## config.mk

```make
export PLATFORM = ihp-sg13g2
export DESIGN_NAME = ste_master
export DESIGN_NICKNAME = d
export VERILOG_FILES = /design/src/rtl/ste_pkg.sv /design/src/rtl/ste_sync.sv /design/src/rtl/ste_master.sv
export SDC_FILE = /design/constraint.sdc
export NUM_CORES = 1
export LEC_CHECK = 0
export BUFFER_PORTS_ARGS = -buffer_cell sg13g2_buf_2
export CORE_MARGIN = 22
export CORE_UTILIZATION = 50
export CTS_BUF_LIST = sg13g2_buf_4 sg13g2_buf_8
export DETAILED_ROUTE_END_ITERATION = 7
export PLACE_DENSITY = 0.79
export SETUP_SLACK_MARGIN = 0.3
export SYNTH_ARGS = -nofsm -noshare
export SYNTH_HDL_FRONTEND = slang
export SYNTH_SLANG_ARGS = --single-unit
```

## constraint.sdc

```tcl
create_clock -name clk -period 1.1 [get_ports clk]
set_input_delay 0.165 -clock clk [delete_from_list [all_inputs] [get_ports clk]]
set_output_delay 0.165 -clock clk [all_outputs]
set_load 0.02 [all_outputs]
```

## src/rtl/ste_pkg.sv

```systemverilog
// Shared types and bus polarity constants for the STEbus I/O-window initiator.
package ste_pkg;

   localparam int DATA_W = 8;

   typedef enum logic [2:0] {
      ST_IDLE,
      ST_SETUP,
      ST_STROBE,
      ST_RELEASE,
      ST_DONE
   } state_t;

   localparam logic CM0_WR   = 1'b0;
   localparam logic CM0_RD   = 1'b1;
   localparam logic CE_ON    = 1'b0;
   localparam logic CE_OFF   = 1'b1;
   localparam logic DACK_ON  = 1'b0;
   localparam logic DACK_OFF = 1'b1;
   localparam logic ACK_ON   = 1'b1;

endpackage

```

## src/rtl/ste_sync.sv

```systemverilog
// Generic two-flop synchronizer; resets to RST_VAL so an active-low strobe reads as idle.
module ste_sync #(
   parameter int         W       = 1,
   parameter logic [W-1:0] RST_VAL = '1
) (
   input  logic         clk,
   input  logic         reset,
   input  logic [W-1:0] d,
   output logic [W-1:0] q
);

   logic [W-1:0] meta;

   always_ff @(posedge clk) begin
      if (!reset) begin
         meta <= RST_VAL;
         q    <= RST_VAL;
      end else begin
         meta <= d;
         q    <= meta;
      end
   end

endmodule

```

## src/rtl/ste_master.sv

```systemverilog
// STEbus initiator: sequences one read/write per request with strobe, DATACK handshake and timeouts.
import ste_pkg::*;

module ste_master #(
   parameter int ADDR_W    = 5,
   parameter int SETUP_CYC = 2,
   parameter int TIMEOUT   = 255
) (
   input  logic              clk,
   input  logic              reset,
   input  logic              req,
   input  logic              we,
   input  logic [ADDR_W-1:0] addr,
   input  logic [DATA_W-1:0] wdata,
   output logic              busy,
   output logic              ack,
   output logic              err,
   output logic [DATA_W-1:0] rdata,
   output logic [ADDR_W-1:0] bus_addr,
   output logic [DATA_W-1:0] bus_data_out,
   output logic              bus_data_oe,
   input  logic [DATA_W-1:0] bus_data_in,
   output logic              bus_cm0,
   output logic              bus_ce,
   input  logic              bus_datack
);

   localparam int CNT_MAX = (TIMEOUT > SETUP_CYC) ? TIMEOUT : SETUP_CYC;
   localparam int CNT_W   = $clog2(CNT_MAX + 1);
   localparam logic [CNT_W-1:0] SETUP_LD   = CNT_W'(SETUP_CYC - 1);
   localparam logic [CNT_W-1:0] TIMEOUT_LD = CNT_W'(TIMEOUT - 1);

   function automatic logic [CNT_W-1:0] sat_dec(input logic [CNT_W-1:0] v);
      return (v == '0) ? '0 : v - CNT_W'(1);
   endfunction

   state_t              state, state_nxt;
   logic [CNT_W-1:0]    cnt, cnt_nxt;
   logic                flag, flag_nxt;
   logic                ce_nxt, cm0_nxt, oe_nxt, ack_nxt, err_nxt;
   logic [ADDR_W-1:0]   addr_nxt;
   logic [DATA_W-1:0]   dout_nxt, rdata_nxt;
   logic                datack_s;
   logic                dack;

   ste_sync #(.W(1), .RST_VAL(DACK_OFF)) u_sync (
      .clk   (clk),
      .reset (reset),
      .d     (bus_datack),
      .q     (datack_s)
   );

   assign dack = (datack_s == DACK_ON);

   always_comb begin
      state_nxt = state;
      cnt_nxt   = cnt;
      flag_nxt  = flag;
      ce_nxt    = bus_ce;
      cm0_nxt   = bus_cm0;
      oe_nxt    = bus_data_oe;
      addr_nxt  = bus_addr;
      dout_nxt  = bus_data_out;
      rdata_nxt = rdata;
      ack_nxt   = 1'b0;
      err_nxt   = 1'b0;
      busy      = (state != ST_IDLE);
      unique case (state)
         ST_IDLE: begin
            busy = req;
            if (req) begin
               addr_nxt  = addr;
               dout_nxt  = wdata;
               cm0_nxt   = we ? CM0_WR : CM0_RD;
               oe_nxt    = we;
               cnt_nxt   = SETUP_LD;
               state_nxt = ST_SETUP;
            end
         end
         ST_SETUP: begin
            if (cnt == '0) begin
               ce_nxt    = CE_ON;
               cnt_nxt   = TIMEOUT_LD;
               state_nxt = ST_STROBE;
            end else begin
               cnt_nxt = sat_dec(cnt);
            end
         end
         ST_STROBE: begin
            // Either outcome releases the strobe; a missing DATACK only marks the error.
            if (dack || cnt == '0) begin
               if (dack && bus_cm0 == CM0_RD) rdata_nxt = bus_data_in;
               if (!dack) flag_nxt = 1'b1;
               ce_nxt    = CE_OFF;
               cnt_nxt   = TIMEOUT_LD;
               state_nxt = ST_RELEASE;
            end else begin
               cnt_nxt = sat_dec(cnt);
            end
         end
         ST_RELEASE: begin
            if (!dack || cnt == '0) begin
               ack_nxt   = ACK_ON;
               err_nxt   = flag | dack;
               oe_nxt    = 1'b0;
               cm0_nxt   = CM0_RD;
               state_nxt = ST_DONE;
            end else begin
               cnt_nxt = sat_dec(cnt);
            end
         end
         ST_DONE: begin
            flag_nxt  = 1'b0;
            state_nxt = ST_IDLE;
         end
         default: state_nxt = ST_IDLE;
      endcase
   end

   always_ff @(posedge clk) begin
      if (!reset) begin
         state        <= ST_IDLE;
         cnt          <= '0;
         flag         <= 1'b0;
         bus_ce       <= CE_OFF;
         bus_cm0      <= CM0_RD;
         bus_data_oe  <= 1'b0;
         bus_addr     <= '0;
         bus_data_out <= '0;
         rdata        <= '0;
         ack          <= 1'b0;
         err          <= 1'b0;
      end else begin
         state        <= state_nxt;
         cnt          <= cnt_nxt;
         flag         <= flag_nxt;
         bus_ce       <= ce_nxt;
         bus_cm0      <= cm0_nxt;
         bus_data_oe  <= oe_nxt;
         bus_addr     <= addr_nxt;
         bus_data_out <= dout_nxt;
         rdata        <= rdata_nxt;
         ack          <= ack_nxt;
         err          <= err_nxt;
      end
   end

endmodule

```

## Word-level counts from Yosys, hierarchy flattened

Cells that the tools add are included.

- $add $sub $neg: 1
- Eq/ne operators: 10
- Multiplexer cells: 26
- Bitwise operators: 2
- Reduce and logical (&&, ||, !) cells: 19

Operators by type and width:

| cell | number |
|---|---|
| $mux W8 | 5 |
| $pmux W8 S4 | 1 |
| $reduce_and A3 Y1 | 6 |
| $mux W3 | 4 |
| $pmux W3 S4 | 1 |
| $mux W1 | 11 |
| $ne A2 B2 Y1 const B | 5 |
| $logic_not A8 Y1 | 1 |
| $pmux W1 S2 | 4 |
| $sub A8 B1 Y8 const B | 1 |
| $eq A3 B2 Y1 const B | 2 |
| $reduce_bool A2 Y1 | 3 |
| $reduce_and A2 Y1 | 2 |
| $reduce_and A4 Y1 | 1 |
| $reduce_bool A4 Y1 | 1 |
| $eq A3 B1 Y1 const B | 1 |
| $eq A3 B3 Y1 const B | 1 |
| $logic_not A3 Y1 | 1 |
| $reduce_bool A3 Y1 | 1 |
| $logic_or A1 B1 Y1 | 2 |
| $ne A2 B1 Y1 const B | 1 |
| $logic_and A1 B1 Y1 | 1 |
| $not A1 Y1 | 1 |
| $or A1 B1 Y1 | 1 |

- Bits in registers: 40
- Input bits: 26
- Logic and storage cells: 71

## Depth between registers and ports, before layout

Gate-level depths: netlist of the first run.

- Depth in word-level cells: 4
- Mapped depth: 7
- Gate-level depth less buffers: 5

## Cells and area by module

Synthesis of the first run repeated with hierarchy kept, for this count alone.

- Cell total of the unflattened synthesis: 217
- Area, all modules: 3,654.2 um2

Modules (own cells, without submodules):

| module | instances | cells each | area each (um2) |
|---|---|---|---|
| ste_master | 1 | 212 | 3,530.8 |
| ste_sync | 1 | 5 | 123.4 |

## Least setup slack after synthesis of the first run

OpenSTA, ideal clock, no wires.

- Kind: reg2reg
- Start point: register cnt[6]
- End point: register bus_cm0
- Data arrival time: 1.020 ns
- Slack: -0.039 ns
- Cell stages (with the launch flop): 6
- Buffers on the path: 0
- Clock period less this slack: 1.139 ns
- Path through: dfrbpq_1 > nor4_2 > a21o_2 > a21o_2 > nand4_1 > a21o_1

- Longest elaborated chain between the ends: 4

RTL lines:

| what | RTL line | text |
|---|---|---|
| start: declaration | ste_master.sv:38 | `logic [CNT_W-1:0] cnt, cnt_nxt;` |
| start signal: assignment | ste_master.sv:135 | `cnt <= cnt_nxt;` |
| $logic_not A8 Y1 | ste_master.sv:102 | `if (!dack \|\| cnt == '0) begin` |
| $logic_or A1 B1 Y1 | ste_master.sv:102 |  |
| $ne A2 B2 Y1 (no source line) | n/a |  |
| $reduce_and A3 Y1 (no source line) | n/a |  |
| end signal: assignment | ste_master.sv:138 | `bus_cm0 <= cm0_nxt;` |
| end: declaration | ste_master.sv:23 | `output logic bus_cm0,` |

No other way between the ends.
A chain may end at the register's enable or synchronous reset.

## Final worst setup path of the first run

- Start point: register cnt[5]
- End point: register state[2]

- Longest elaborated chain between the ends: 4
- Elaborated cells between the ends (all ways): 7
- Classes of those cells: eq/ne: 3; reduce/logical: 4

RTL lines:

| what | RTL line | text |
|---|---|---|
| $logic_not A8 Y1 * | ste_master.sv:81, ste_master.sv:91, ste_master.sv:102 |  |
| $logic_or A1 B1 Y1 (on tied branches) | ste_master.sv:91, ste_master.sv:102 |  |
| $ne A2 B2 Y1 (no source line) | n/a |  |
| $reduce_and A4 Y1 (no source line) * | n/a |  |
| end signal: assignment | ste_master.sv:134 | `state <= state_nxt;` |
| end: declaration | ste_master.sv:37 | `state_t state, state_nxt;` |

Mark *: on every way between the ends. The rest lies on a longest branch, timed or not.

==> summary.txt, run 1 <==
Status
  • Status: finished, violations left
  • Failing checks: setup timing

Placed design
  • HPWL after DPL: 5990 um
  • Final GP Congestion: 0.507
  • Placed standard-cell area: 4610 um^2
  • PortBufs: 52

Route
  • Avg WL per Cell: 22.8 um
  • DRC viols: 0
  • Final WL: 8310 um
  • Iter 0 DRT Violations: 168
  • Post-DRT Antenna Nets: 0
  • First-pass DRT Iterations: 4
  • Vias per cell: 5.38
  • Vias: 1,963

Floorplanning
  • Tap cells: 0
  • Die W: 130 um
  • Die height: 130 um
  • Core Rows: 22
  • Die area: 17,000 um^2
  • Core Area: 7150 um^2
  • Io pins: 53
  • Initial core utilization: 52.2%

GRT
  • Gr usage total: 6.74%
  • First-pass GRT wire length: 12,800 um
  • Vias in the first global route: 1,985
  • Total global routing overflow: 0
  • Initial antenna violation count: 0
  • Largest net degree at the start of global routing: 9

CTS
  • Clock transition at path regs: 50 ps
  • CTS sink cnt: 40
  • Root Buffer: buf_4
  • Worst-Skew Late Latency: 230 ps
  • CTS Buffer Depth: 2
  • CTS tree: built
  • Cts hold-fix bufs: 0
  • CTS Buf Count: 9
  • H-tree depth: 3

Final layout
  • N_diodes: 0
  • Layout Utilization: 71.9%
  • Design area: 5130 um^2
  • Filler Cell Count: 343
  • Final nets: 386
  • Area Overhead vs Synth: 37.7%
  • Share of cells above drive strength 1: 31.2%

Logic synthesis
  • Ys Warns: 1
  • FF+latch count, synth: 40
  • Synthesized area: 3730 um^2
  • Post-synthesis instance total: 213
  • Cell with the most instances after synthesis: dfrbpq_1
  • Synth area leaders: dfrbpq_1 (53%), mux2_1 (6.3%), a21oi_1 (5.8%)
  • Synth top area share: 52.6%
  • Largest area contributor in the synthesized netlist: dfrbpq_1
  • Most used DFF post-synth: dfrbpq_1
  • Syn_area_per_cell: 17.5 um^2
  • Synth top cells by count: dfrbpq_1 (40), a21oi_1 (24), nand2_1 (21), nor2_1 (16), and2_1 (15)
  • Post-synthesis sequential area ratio: 52.6%
  • Post-synth cell types: 30

Power
  • Pleak: 0.155 uW
  • Seq pwr share: 43.6%
  • Switching pwr: 1900 uW
  • Clock share of power: 11.1%
  • Int Power: 4040 uW
  • Combinational Power Share: 45.2%
  • Power per cell area: 1160 nW/um^2
  • Sw Ratio: 32.0%
  • VDD IR max: 0.0104 V

STA
  • Final Cycle Share: 102%
  • Final Max Slew Viols: 0
  • Final Critical Period: 1120 ps
  • Final hold slack: 97.6 ps
  • Unrepaired setup endpoints after global routing: yes
  • Final WS setup: -22.6 ps
  • Final setup fails: 7
  • Skew final: 5.79 ps
  • Max-fanout violation count: 0
  • Slew HR: 92.3%
  • Final hold vios: 0
  • Fmax: 891 MHz
  • Worst Tran Pin Value: 194 ps

Setup path
  • Cell with the most instances on the worst path: buf_1
  • Critical Setup Path Class: reg -> reg
  • Critical path launch point type: flop
  • Crit-path cells: nor4_2 -> buf_2 -> a21oi_2 -> buf_1 -> buf_1 -> buf_1 -> buf_1 -> buf_2 -> nor3_2
  • Crit path largest cell delay: 200 ps
  • Crit Path Max Fanout: 4
  • Worst setup EP type: flop
  • Req. time, crit path: 1200 ps
  • Crit-path leading delay family: buffers and inverters
  • Count of cells along the worst register-to-register path: 9
  • Worst Path Arrival: 1220 ps
  • CP max-delay cell: dfrbpq_2
  • Stages on worst setup path: 9
  • Buf+Inv Stages, Crit Path: 6

Hold path
  • HP Class: in -> reg
  • Worst Hold Path Cells: 2

Run
  • Max_cap viols: 0
-- per-stage QoR --
| step | setup TNS [ps] | cells | total power, uW | setup slack [ps] |
|---|---|---|---|---|
| final | -60.8 | 365 | 5940 | -22.6 |
| after detailed placement | -108 | 325 | 4650 | -58.3 |
| after global routing | -576 | 365 | 6260 | -79.0 |
| after global placement | 0 | 325 | 4570 | 5.85 |
| after floorplan | 0 | 252 | 4040 | 13.7 |
| after CTS | 0 | 363 | 5810 | 18.1 |
-- timing repair --
action                                  4_1_cts  5_1_grt
pin swaps                                    24        9
resized for setup                            29        7
endpoints found under the setup margin       39       39
setup buffers                                22        2
-- cells in the final DEF (no fill, tap or decap) --
master / netlist / final
a21o_1: 6 / 6
a21o_2: 2 / 2
a21oi_1: 24 / 19
a21oi_2: 2 / 7
a221oi_1: 2 / 2
a22oi_1: 1 / 1
and2_1: 15 / 14
and2_2: 0 / 1
and3_1: 1 / 1
buf_1: 5 / 44
buf_16: 0 / 1
buf_2: 1 / 59
buf_4: 2 / 12
buf_8: 4 / 2
dfrbpq_1: 40 / 30
dfrbpq_2: 0 / 10
inv_1: 5 / 11
inv_2: 1 / 1
inv_4: 0 / 1
mux2_1: 13 / 13
mux2_2: 1 / 1
nand2_1: 21 / 18
nand2_2: 0 / 3
nand2b_1: 5 / 5
nand3_1: 13 / 13
nand4_1: 2 / 2
nor2_1: 16 / 11
nor2_2: 1 / 6
nor3_1: 8 / 4
nor3_2: 0 / 4
nor4_2: 2 / 4
o21ai_1: 11 / 11
or2_1: 5 / 5
or4_1: 1 / 1
tiehi: 1 / 40
-- metal layers --
| layer | wire length [um] | GRT usage, % |
|---|---|---|
| Metal5 | 48 | 0 |
| Metal4 | 514 | 0.190 |
| Metal3 | 3260 | 9.38 |
| Metal2 | 4490 | 18.6 |
-- cells by family (layout without fill, tap and decap cells) --
kind of cell	Yosys count	in the layout	synth area share (%)
other	1	40	0.195
flip-flops	40	40	52.6
AO/OA/AOI/OAI	48	48	13.2
buffers and inverters	18	131	5.45
AND/OR/NAND/NOR	92	92	21.8
multiplexers	14	14	6.86
-- final timing paths --
kind | startpoint | end | slack (ps)
worst max-delay path | cnt[5] | state[2] | -20
worst min register to register | u_sync.meta | u_sync.q | 270
worst min-delay path | bus_datack | u_sync.meta | 100
worst max register to register | cnt[5] | state[2] | -20
-- registers in the layout, summed over array words and instances (netlist names), 3 cells and up --
signal,count
cnt,8
bus_addr,5
state,3
bus_data_out,8
rdata,8
-- power by group through the flow --
| stage | logic (uW) | registers [uW] | clock network [uW] |
|---|---|---|---|
| after CTS | 2540 | 2580 | 686 |
| after global placement | 1980 | 2590 | 0 |
| after global routing | 2900 | 2610 | 746 |
| after detailed placement | 2050 | 2600 | 0 |
| final | 2690 | 2590 | 662 |
| after floorplan | 1400 | 2640 | 0 |
-- layout make-up --
cell class	instances	area [um^2]	area share (%)
Clock buffer	9	131	2.54
Clock inverter	7	38.1	0.742
Inverter	6	39.9	0.777
Multi-Input combinational cell	154	1670	32.5
Sequential cell	40	1980	38.5
Tie cell	40	290	5.65
Timing Repair Buffer	109	991	19.3
Note: power is estimated with default switching activity, not from simulation.
==> inputs of run 2 (changes only) <==
Settings changed: PLACE_DENSITY 0.79 to 0.76.
Clock period 1.1 ns to 1.4 ns, I/O delays scaled along.
==> run 2 against run 1 <==
  * The run now ends clean
  * Clock-buffer cell count unchanged
  * Die area unchanged
  * Clock power down 28%
  * Register-to-register slack better by 310 ps
  * Worst hold slack better by 45 ps
  * Clock skew about the same
  * First-iteration DRC count down 44%
  * Via count down 9.7%
  * Setup slack better by 310 ps
  * Highest routed layer is now Metal4
==> summary.txt, run 2 (synthesized netlist as in run 1, its figures left out) <==
Floorplanning
  • Die height: 130 um
  • Initial core utilization: 52.2%
  • Tap cells: 0
  • Io pins: 53
  • Die W: 130 um
  • Die area: 17,000 um^2
  • Core Rows: 22
  • Core Area: 7150 um^2

Hold path
  • Hold path start: bus_datack
  • WHS Endpoint: u_sync.meta
  • HP Class: in -> reg
  • Worst Hold Path Cells: 2

STA
  • Max-fanout violation count: 0
  • Slew HR: 91.3%
  • Fmax: 900 MHz
  • Setup TNS Final: 0 ps
  • Worst Tran Pin Value: 217 ps
  • Final hold vios: 0
  • Final Max Slew Viols: 0
  • Final Cycle Share: 79.4%
  • Skew final: 5.61 ps
  • Unrepaired setup endpoints after global routing: yes
  • Final setup fails: 0
  • Final hold slack: 143 ps
  • Final Critical Period: 1110 ps

CTS
  • CTS sink cnt: 40
  • Worst-Skew Late Latency: 230 ps
  • CTS Buf Count: 9
  • CTS Buffer Depth: 2
  • Clock transition at path regs: 40 ps
  • CTS tree: built
  • Root Buffer: buf_4
  • Cts hold-fix bufs: 0
  • H-tree depth: 3

Route
  • Iter 0 DRT Violations: 94
  • Final WL: 7510 um
  • Metal3 Wirelength: 2880 um
  • Post-DRT Antenna Nets: 0
  • Vias: 1,773
  • Vias per cell: 5.26
  • Avg WL per Cell: 22.3 um
  • Metal2 WL: 4500 um
  • DRC viols: 0
  • First-pass DRT Iterations: 4
  • Metal4 wire length: 133 um

GRT
  • Vias in the first global route: 1,831
  • Total global routing overflow: 0
  • First-pass GRT wire length: 11,700 um
  • Largest net degree at the start of global routing: 9
  • Gr usage total: 6.15%
  • Initial antenna violation count: 0

Setup path
  • Crit Path Max Fanout: 8
  • Count of cells along the worst register-to-register path: 7
  • CP startpoint: cnt[1]
  • R2r endpoint: cnt[2]
  • Reg-to-reg startpoint: cnt[1]
  • Critical path launch point type: flop
  • Worst setup EP type: flop
  • Critical Setup Path Class: reg -> reg
  • Req. time, crit path: 1510 ps
  • Worst Path Arrival: 1220 ps
  • R2R setup slack: 290 ps

Final layout
  • Final nets: 365
  • Area Overhead vs Synth: 29.0%
  • Commonest non-fill, non-tap cell in the layout: buf_2
  • Filler Cell Count: 353
  • Final std cells w/o fill: 337
  • Most frequent cells in the layout: buf_2 (62), tiehi (40), dfrbpq_1 (31)
  • Share of cells above drive strength 1: 30.3%
  • Biggest regs: bus_data_out: 8 flops, cnt: 8 flops, rdata: 8 flops
  • N_diodes: 0

Placed design
  • Post-placement cell count: 310
  • HPWL after DPL: 5780 um
  • PortBufs: 52
  • Final GP Congestion: 0.500

Status
  • Status: finished, final reports clean

Power
  • Switching pwr: 1330 uW
  • Combinational Power Share: 40.6%
  • Clock share of power: 11.3%
  • Power per cell area: 886 nW/um^2
  • Sw Ratio: 31.1%
  • Final total power: 4260 uW
  • VDD IR max: 0.00987 V
  • Int Power: 2930 uW
  • Seq pwr share: 48.1%
  • Pleak: 0.171 uW

Run
  • Max_cap viols: 0
## run 2: layer usage
layer | vias to the layer above | global-route usage, % | share of wire, %
Metal5 | - | 0 | 0
Metal4 | 0 | 0 | 1.8
Metal3 | 29 | 8.60 | 38
Metal2 | 764 | 17.1 | 60
Metal1 | 980 | - | -
## run 2: power groups by stage
stage               clock network, uW  registers (uW)  logic [uW]
finish                            479            2050        1730
global route                      544            2070        1880
CTS                               494            2040        1590
detailed placement                  0            2050        1440
global placement                    0            2040        1420
floorplan                           0            2070        1060
## run 2: worst max path at each step
stage,endpoint,slack (ps),cells after the start
after global placement,cnt[5],160,5
after CTS,rdata[2],270,6
after global routing,cnt[2],220,7
after floorplan,bus_cm0,300,5
final,cnt[2],290,7
after detailed placement,cnt[6],140,5
## run 2: what timing repair did
action	in CTS	in global routing
pin swaps	7	12
gates resized for setup	13	16
setup buffers	11	7
setup endpoints to repair	27	32
## run 2: final cells by class
| type | instances | area, um^2 | share of cell area, % |
|---|---|---|---|
| repair buffers | 88 | 751 | 15.6 |
| inverters | 6 | 36.3 | 0.755 |
| flip-flops and latches | 40 | 1980 | 41.1 |
| multi-input cells | 154 | 1620 | 33.8 |
| clock buffers | 9 | 131 | 2.72 |
| tie cells | 40 | 290 | 6.04 |
## run 2: through the flow
stage               setup WS, ps  cell area (um^2)  utilization [%]
floorplan                    299              4010                -
global placement             165              4450             62.2
detailed placement           144              4450             62.2
CTS                          270              4700             65.7
global route                 216              4810             67.3
finish                       289              4810             67.3
## run 2: critical path: stages (launching register included)
cell	delay [ps]
dfrbpq_2	200
nor4_2	160
buf_2	120
a21o_2	130
a21oi_2	140
buf_1	110
a21oi_2	70
a21o_1	70
==> inputs of run 3 (changes only) <==
Settings changed: PLACE_DENSITY 0.76 to 0.79.
Clock period 1.4 ns to 1 ns, I/O delays scaled along.
==> run 3 against run 2 <==
  * The flow now finishes with violations (setup timing)
  * Core utilization grew 12 points
  * Clock skew increased by 3.1 ps
  * Sequential share of layout area is 5.6 points lower
  * Critical path type unchanged
==> summary.txt, run 3 (synthesized netlist as in run 1, its figures left out) <==
STA
  • Final WS setup: -125 ps
  • Final setup fails: 22
  • Unrepaired setup endpoints after global routing: yes
  • Final hold vios: 0
  • Slew HR: 91.5%
  • Final Max Slew Viols: 0
  • Final Critical Period: 1130 ps
  • Fmax: 889 MHz
  • Final Cycle Share: 113%
  • Max-fanout violation count: 0
  • Skew final: 8.67 ps
  • Worst Tran Pin Value: 213 ps

GRT
  • Vias in the first global route: 1,922
  • Total global routing overflow: 0
  • Largest net degree at the start of global routing: 9
  • Gr usage total: 6.27%
  • First-pass GRT wire length: 11,900 um
  • Initial antenna violation count: 0

Final layout
  • Final nets: 395
  • Filler Cell Count: 286
  • N_diodes: 0
  • Area Overhead vs Synth: 52.2%
  • Multi-input gate area: 1710 um^2
  • Commonest non-fill, non-tap cell in the layout: buf_1
  • Biggest regs: bus_data_out: 8 flops, cnt: 8 flops, rdata: 8 flops
  • Design area: 5680 um^2
  • Layout Utilization: 79.4%
  • Share of cells above drive strength 1: 40.4%
  • Most frequent cells in the layout: buf_1 (46), tiehi (40), buf_2 (39)
  • FF/Latch Area: 2020 um^2

Floorplanning
  • Tap cells: 0
  • Die area: 17,000 um^2
  • Io pins: 53
  • Core Area: 7150 um^2
  • Die W: 130 um
  • Core Rows: 22
  • Die height: 130 um
  • Initial core utilization: 52.2%

Power
  • VDD IR max: 0.0170 V
  • Pleak: 0.144 uW
  • Power per cell area: 1200 nW/um^2

Route
  • First-pass DRT Iterations: 4
  • DRC viols: 0
  • Post-DRT Antenna Nets: 0
  • Avg WL per Cell: 23.6 um
  • Metal3 Wirelength: 3400 um
  • Metal2 WL: 4940 um
  • Final WL: 8840 um
  • Vias: 1,988
  • Vias per cell: 5.32
  • Iter 0 DRT Violations: 203
  • Metal4 wire length: 466 um

CTS
  • Root Buffer: buf_4
  • Worst-Skew Late Latency: 220 ps
  • CTS tree: built
  • H-tree depth: 3
  • CTS sink cnt: 40
  • Clock transition at path regs: 40 ps
  • CTS Buffer Depth: 2
  • CTS Buf Count: 9

Placed design
  • PortBufs: 52
  • HPWL after DPL: 6030 um
  • Placed standard-cell area: 4710 um^2
  • Final GP Congestion: 0.515

Status
  • Status: finished, violations left
  • Failing checks: setup timing

Setup path
  • Req. time, crit path: 1100 ps
  • Critical path launch point type: flop
  • Worst Path Arrival: 1230 ps
  • Critical Setup Path Class: reg -> reg
  • Crit Path Max Fanout: 5
  • Worst setup EP type: flop

Hold path
  • HP Class: in -> reg

Run
  • Max_cap viols: 0
==> run 3: cell count changes in the layout (fill, tap and decap cells not counted), sizes merged <==
cell  previous run  this run
buf             97       127
inv              6        13
==> run 3: critical path, stage by stage (launching register included) <==
cell and delay (ps):
dfrbpq_2 190, nor4_2 220, buf_2 170, a21oi_2 90, or2_1 150, o21ai_1 60, a21o_1 130
==> run 3: area by class of cell <==
type | count | area share (%)
flip-flops and latches | 40 | 35.5
multi-input cells | 154 | 30.1
repair buffers | 118 | 25.6
tie cells | 40 | 5.12
clock buffers | 9 | 2.30
inverters | 6 | 0.703
clock inverters | 7 | 0.671
==> run 3: worst paths after layout <==
kind                                  start           to  slack (ps)  depth (start not counted)
worst max-delay path                 cnt[4]       cnt[1]        -130                          6
worst min-delay path             bus_datack  u_sync.meta          90                          2
worst max register to register       cnt[4]       cnt[1]        -130                          6
worst min register to register  u_sync.meta     u_sync.q         270                          1
==> run 3: stage by stage <==
stage / setup slack (ps) / TNS (ps) / instances / total power, uW / hold slack, ps
global route: -166 / -2210 / 374 / 7180 / 50.4
finish: -125 / -1200 / 374 / 6820 / 86.8
detailed placement: -86.3 / -689 / 338 / 5210 / 257
global placement: -63.7 / -288 / 338 / 5150 / 256
floorplan: -86.3 / -438 / 252 / 4450 / 247
CTS: -68.9 / -383 / 363 / 6310 / 70.3
==> run 3: repair_timing <==
item	4_1_cts	5_1_grt
hold buffers	0	0
setup buffers	9	11
endpoints found under the hold margin	0	0
endpoints found under the setup margin	40	63
resized for setup	25	70
pin swaps	31	14
==> run 3: power by group <==
group          internal, uW  switching, uW  total (uW)
clock network           351            371         722
logic                  1650           1540        3190
registers              2690            220        2910
==> run 3: routing by layer <==
| layer | track usage (%) | vias up | part of all wire [%] |
|---|---|---|---|
| Metal1 | - | 1046 | - |
| Metal2 | 16.6 | 866 | 56 |
| Metal3 | 9.27 | 74 | 38 |
| Metal4 | 0.190 | 2 | 5.3 |
| Metal5 | 0 | - | 0.29 |
